--- src/rtl/contador_nbits_mod.sv ---
// Parametrised modulo-MOD up/down counter with parallel load, wrap or saturate
// behaviour, combinational terminal count and registered wrap/load-error pulses.
module contador_nbits_mod #(
    parameter int unsigned     WIDTH    = 4,
    parameter longint unsigned MOD      = 16,
    parameter bit              SATURATE = 1'b0
) (
    input  logic             clk,
    input  logic             rst,
    input  logic             enable,
    input  logic             count,
    input  logic             up_down,
    input  logic             load,
    input  logic [WIDTH-1:0] load_val,
    output logic [WIDTH-1:0] salida,
    output logic             tc,
    output logic             wrap,
    output logic             load_err
);

    // The modulus may equal 2**WIDTH, so range checks use the top value rather than the modulus.
    localparam logic [WIDTH-1:0] MAX_VAL = WIDTH'(MOD - 64'd1);

    logic [WIDTH-1:0] cnt_q, cnt_d;
    logic             wrap_q, wrap_d;
    logic             err_q, err_d;
    logic             at_max, at_min, step;

    assign at_max = (cnt_q == MAX_VAL);
    assign at_min = (cnt_q == '0);
    assign step   = enable & count & ~load;

    always_comb begin
        cnt_d  = cnt_q;
        wrap_d = 1'b0;
        err_d  = 1'b0;
        if (enable && load) begin
            if (load_val <= MAX_VAL) begin
                cnt_d = load_val;
            end else begin
                cnt_d = MAX_VAL;
                err_d = 1'b1;
            end
        end else if (step) begin
            if (up_down) begin
                if (!at_max) begin
                    cnt_d = cnt_q + WIDTH'(1);
                end else if (!SATURATE) begin
                    cnt_d  = '0;
                    wrap_d = 1'b1;
                end
            end else begin
                if (!at_min) begin
                    cnt_d = cnt_q - WIDTH'(1);
                end else if (!SATURATE) begin
                    cnt_d  = MAX_VAL;
                    wrap_d = 1'b1;
                end
            end
        end
    end

    always_ff @(posedge clk) begin
        if (rst) begin
            cnt_q  <= '0;
            wrap_q <= 1'b0;
            err_q  <= 1'b0;
        end else begin
            cnt_q  <= cnt_d;
            wrap_q <= wrap_d;
            err_q  <= err_d;
        end
    end

    // Terminal count looks at the current state, so a chained stage steps on the same edge.
    assign tc       = step & (up_down ? at_max : at_min);
    assign salida   = cnt_q;
    assign wrap     = wrap_q;
    assign load_err = err_q;

endmodule

--- config.mk ---
export PLATFORM = asap7
export DESIGN_NAME = contador_nbits_mod
export DESIGN_NICKNAME = d
export VERILOG_FILES = /design/src/rtl/contador_nbits_mod.sv
export SDC_FILE = /design/constraint.sdc
export NUM_CORES = 1
export LEC_CHECK = 0
export BUFFER_PORTS_ARGS = -buffer_cell BUFx2_ASAP7_75t_R
export CORE_AREA = 1.2 1.2 5.3 5.5
export CORNER = TC
export DETAILED_ROUTE_END_ITERATION = 10
export DIE_AREA = 0 0 6.5 6.7
export GPL_TIMING_DRIVEN = 0
export REMOVE_ABC_BUFFERS = 1
export SYNTH_ARGS = -nofsm -noshare
export SYNTH_HDL_FRONTEND = slang
export SYNTH_SLANG_ARGS = --single-unit
--- constraint.sdc ---
# times in ps, capacitances in fF
create_clock -name clk -period 510 [get_ports clk]
set_input_delay 76.5 -clock clk [delete_from_list [all_inputs] [get_ports clk]]
set_output_delay 76.5 -clock clk [all_outputs]
set_load 3 [all_outputs]
==> out/results.ini <==
[final_layout]
fin_util=0.4720
number_of_nets_in_the_finished_design=79
syn2layout_area_growth_pct=37.22
antenna_cells=0
fraction_of_final_layout_cells_sized_beyond_drive_strength_1=0.4853

[yosys]
synth.yosys.warnings=1
synth_sequential_area_ratio=0.2584
syn-instance-count=51
synth.avg_cell_area_um2=0.1106
synth.cell_area_um2=5.642
netlist.top_cell.by_area=DFFHQNx1
post_synth_main_area_contributors=DFFHQNx1 26%, AO32x1 8.3%, AND2x2 7.8%
synth.top_cell.area_share=0.2584
synth.lib_cells_used.distinct=22
register_bit_count_reported_by_yosys=5

[timing]
max_slew.worst_pin.slew_ps=60.57
fin_setup_tns_ps=0
setup_viol=0
post-route-min-period_ps=285.9
final_max_slew_viol_count=0
max-slew-margin-rel=0.8107
max_clock_freq_ghz=3.498
unrepaired_setup_endpoints_after_global_routing=false
min_period_over_period=0.5606
timing.final.hold_violations=0
finalClockSkew_ps=1.433

[pwr]
p_int_uw=25.80
switching_power_share_of_the_total=0.2975
seq_power_share=0.364
power-per-cell-area_mw_per_mm2=4745
power.share.clock=0.347
vdd_drop_max_mv=1.053
power_leakage_uw=0.006040
comb_power_share=0.289
power.switching_uw=10.93

[worst_hold_path]
startpoint_of_the_tightest_hold_check_path=rst
min_to=wrap
worstHoldPathType=input port to flip-flop
min_delay_path_depth=3

[drt]
route.vias.total=475
first_pass_iters=2
detail_route.wl_per_cell_um=1.153
post_drt_antenna_nets=0
routed_via_density=4.847
routed_wl_um=113
remaining_drc_errors=0
drt-initial-drc-count=2

[critical_path]
critPathBufInv=1
cell_chain_of_the_critical_path=AND4x1 > AOI21x1 > NOR2x1 > BUFx2
setup.worst_path.start_class=flip-flop
timing.rr.end=salida[1]
timing.critical_path.required_ps=434
critical-path-max-stage-delay_ps=74
setup.worst_path.end_class=output port
r2r.worst_path.cells=4
path_type_of_the_worst_setup_path=flip-flop to output port
reg2reg_slack_ps=312
timing.rr.start=salida[0]
timing.critical_path.slowest_stage_cell=DFFHQNx1
critical_path.max_fanout=5
cell_family_contributing_the_most_delay_on_the_critical_path=flip-flops
cp_data_arrival_time_ps=209

[floorplan]
floorplan.io_pins=17
std_cell_rows=15
initial_core_utilization=0.3440
y_dimension_of_the_die_um=6.700
area_of_the_die_um2=43.55
placeableCoreArea_um2=16.40
die_x_um=6.500

[global_route]
grt_start_max_net_pins=9
first_global_vias=446
grt-ovfl-total=0
grtUsageTotal=0.03333
grt_pass1_wl_um=173

[placed_design]
buffer_ports.inserted=15
finalWeightedCongestion=0.4510
detailed_place_hpwl_um=95.70

[clock_tree]
worst_skew_pair.late_latency_ps=36
cts-buffers-inserted=3
cts.reportedPaths.clkPinSlew_ps=13
cts_max_level=1
hold_fix_buffers_at_cts=0
cts_root_buf=BUFx2
cts.path.max_buffers=2
postCtsResizedCells=0
cts.sink_count=5
post_cts.repair.setup_buffers=0
tritoncts=built

[status]
status=finished clean

[flow_run]
maxCapViolCount=0

state kept, by name (all words and copies together), names as in the netlist:
| signal | flops |
|---|---|
| salida | 4 |
| wrap | 1 |
cell type report:
cell class / count / area [µm²]
tie: 1 / 0.04374
tap: 30 / 0.8748
inverter: 10 / 0.5103
fill: 112 / 8.661
clock buffer: 4 / 0.2916
timing repair buffer: 15 / 1.094
multi-input combinational: 33 / 3.470
sequential: 5 / 1.458
how the worst max path moves through the flow:
stage / start / to / slack, ps / depth (start not counted)
final: salida[0] / tc / 224 / 4
after global routing: salida[0] / tc / 218 / 5
after CTS: salida[0] / tc / 224 / 4
after detailed placement: up_down / tc / 229 / 5
after global placement: up_down / tc / 228 / 5
after floorplan: up_down / tc / 272 / 3
power groups by stage:
| stage | clock network (µW) | logic (µW) | registers, µW |
|---|---|---|---|
| floorplan | 0 | 7.62 | 13.6 |
| global placement | 0 | 10.7 | 13.7 |
| detailed placement | 0 | 10.6 | 13.7 |
| CTS | 13.1 | 10.7 | 13.4 |
| global route | 13.7 | 11.1 | 13.4 |
| finish | 12.8 | 10.6 | 13.4 |
per-stage QoR:
step | cells | worst slack [ps] | total power, µW | area [µm²] | hold slack [ps]
global route | 98 | 217.8 | 38.23 | 7.742 | 61.75
finish | 98 | 224.1 | 36.74 | 7.742 | 61.84
detailed placement | 94 | 228.7 | 24.31 | 7.450 | 84.84
floorplan | 49 | 272.3 | 21.19 | 5.482 | 83.59
CTS | 98 | 223.8 | 37.11 | 7.742 | 61.50
global placement | 94 | 228.3 | 24.33 | 7.450 | 84.06
worst min-delay path: cells and delay by family:
| kind | cells | cell delay, ps |
|---|---|---|
| buffers and inverters | 2 | 20 |
| AND/OR/NAND/NOR | 1 | 13 |
cells in the final DEF (no fill, tap or decap):
cell / count
DFFHQNx1: 5
AO21x1: 2
AO22x1: 1
NAND2x1: 3
TIELOx1: 1
AO32x1: 4
OR3x1: 2
NOR2x1: 2
OAI21x1: 1
AND3x1: 2
OA211x2: 1
BUFx2: 19
INVx2: 2
XNOR2x1: 1
AND4x1: 2
AOI21x1: 2
XNOR2x2: 2
OA21x2: 3
INVx4: 1
AND2x2: 5
INVx1: 7
logic make-up (layout without fill, tap and decap cells):
kind of cell    count (synthesis)  after routing  synth area share
xor+xnor                        3              3           0.08786
flops                           5              5            0.2584
compound gates                 14             14            0.2739
other cells                     1              1          0.007752
simple gates                   16             16            0.2532
buf+inv                        12             29            0.1189
Yosys cell counts, drive strengths merged:
library cell   n
BUF            2
OAI21          1
AO32           4
NAND2          3
XNOR2          3
AND2           5
INV           10
OR3            2
NOR2           2
AOI21          2
AO22           1
DFFHQN         5
AO21           2
TIELO          1
AND3           2
OA21           3
OA211          1
AND4           2
layer usage:
metal / GRT usage / vias up / wire (µm)
M7: 0 / - / 0
M6: 0 / 0 / 0
M5: 0.03086 / 0 / 6
M4: 0.01940 / 11 / 14
M3: 0.05716 / 24 / 48
M2: 0.05993 / 238 / 44
M1: - / 202 / -
Power figures use the tool's default switching activity.
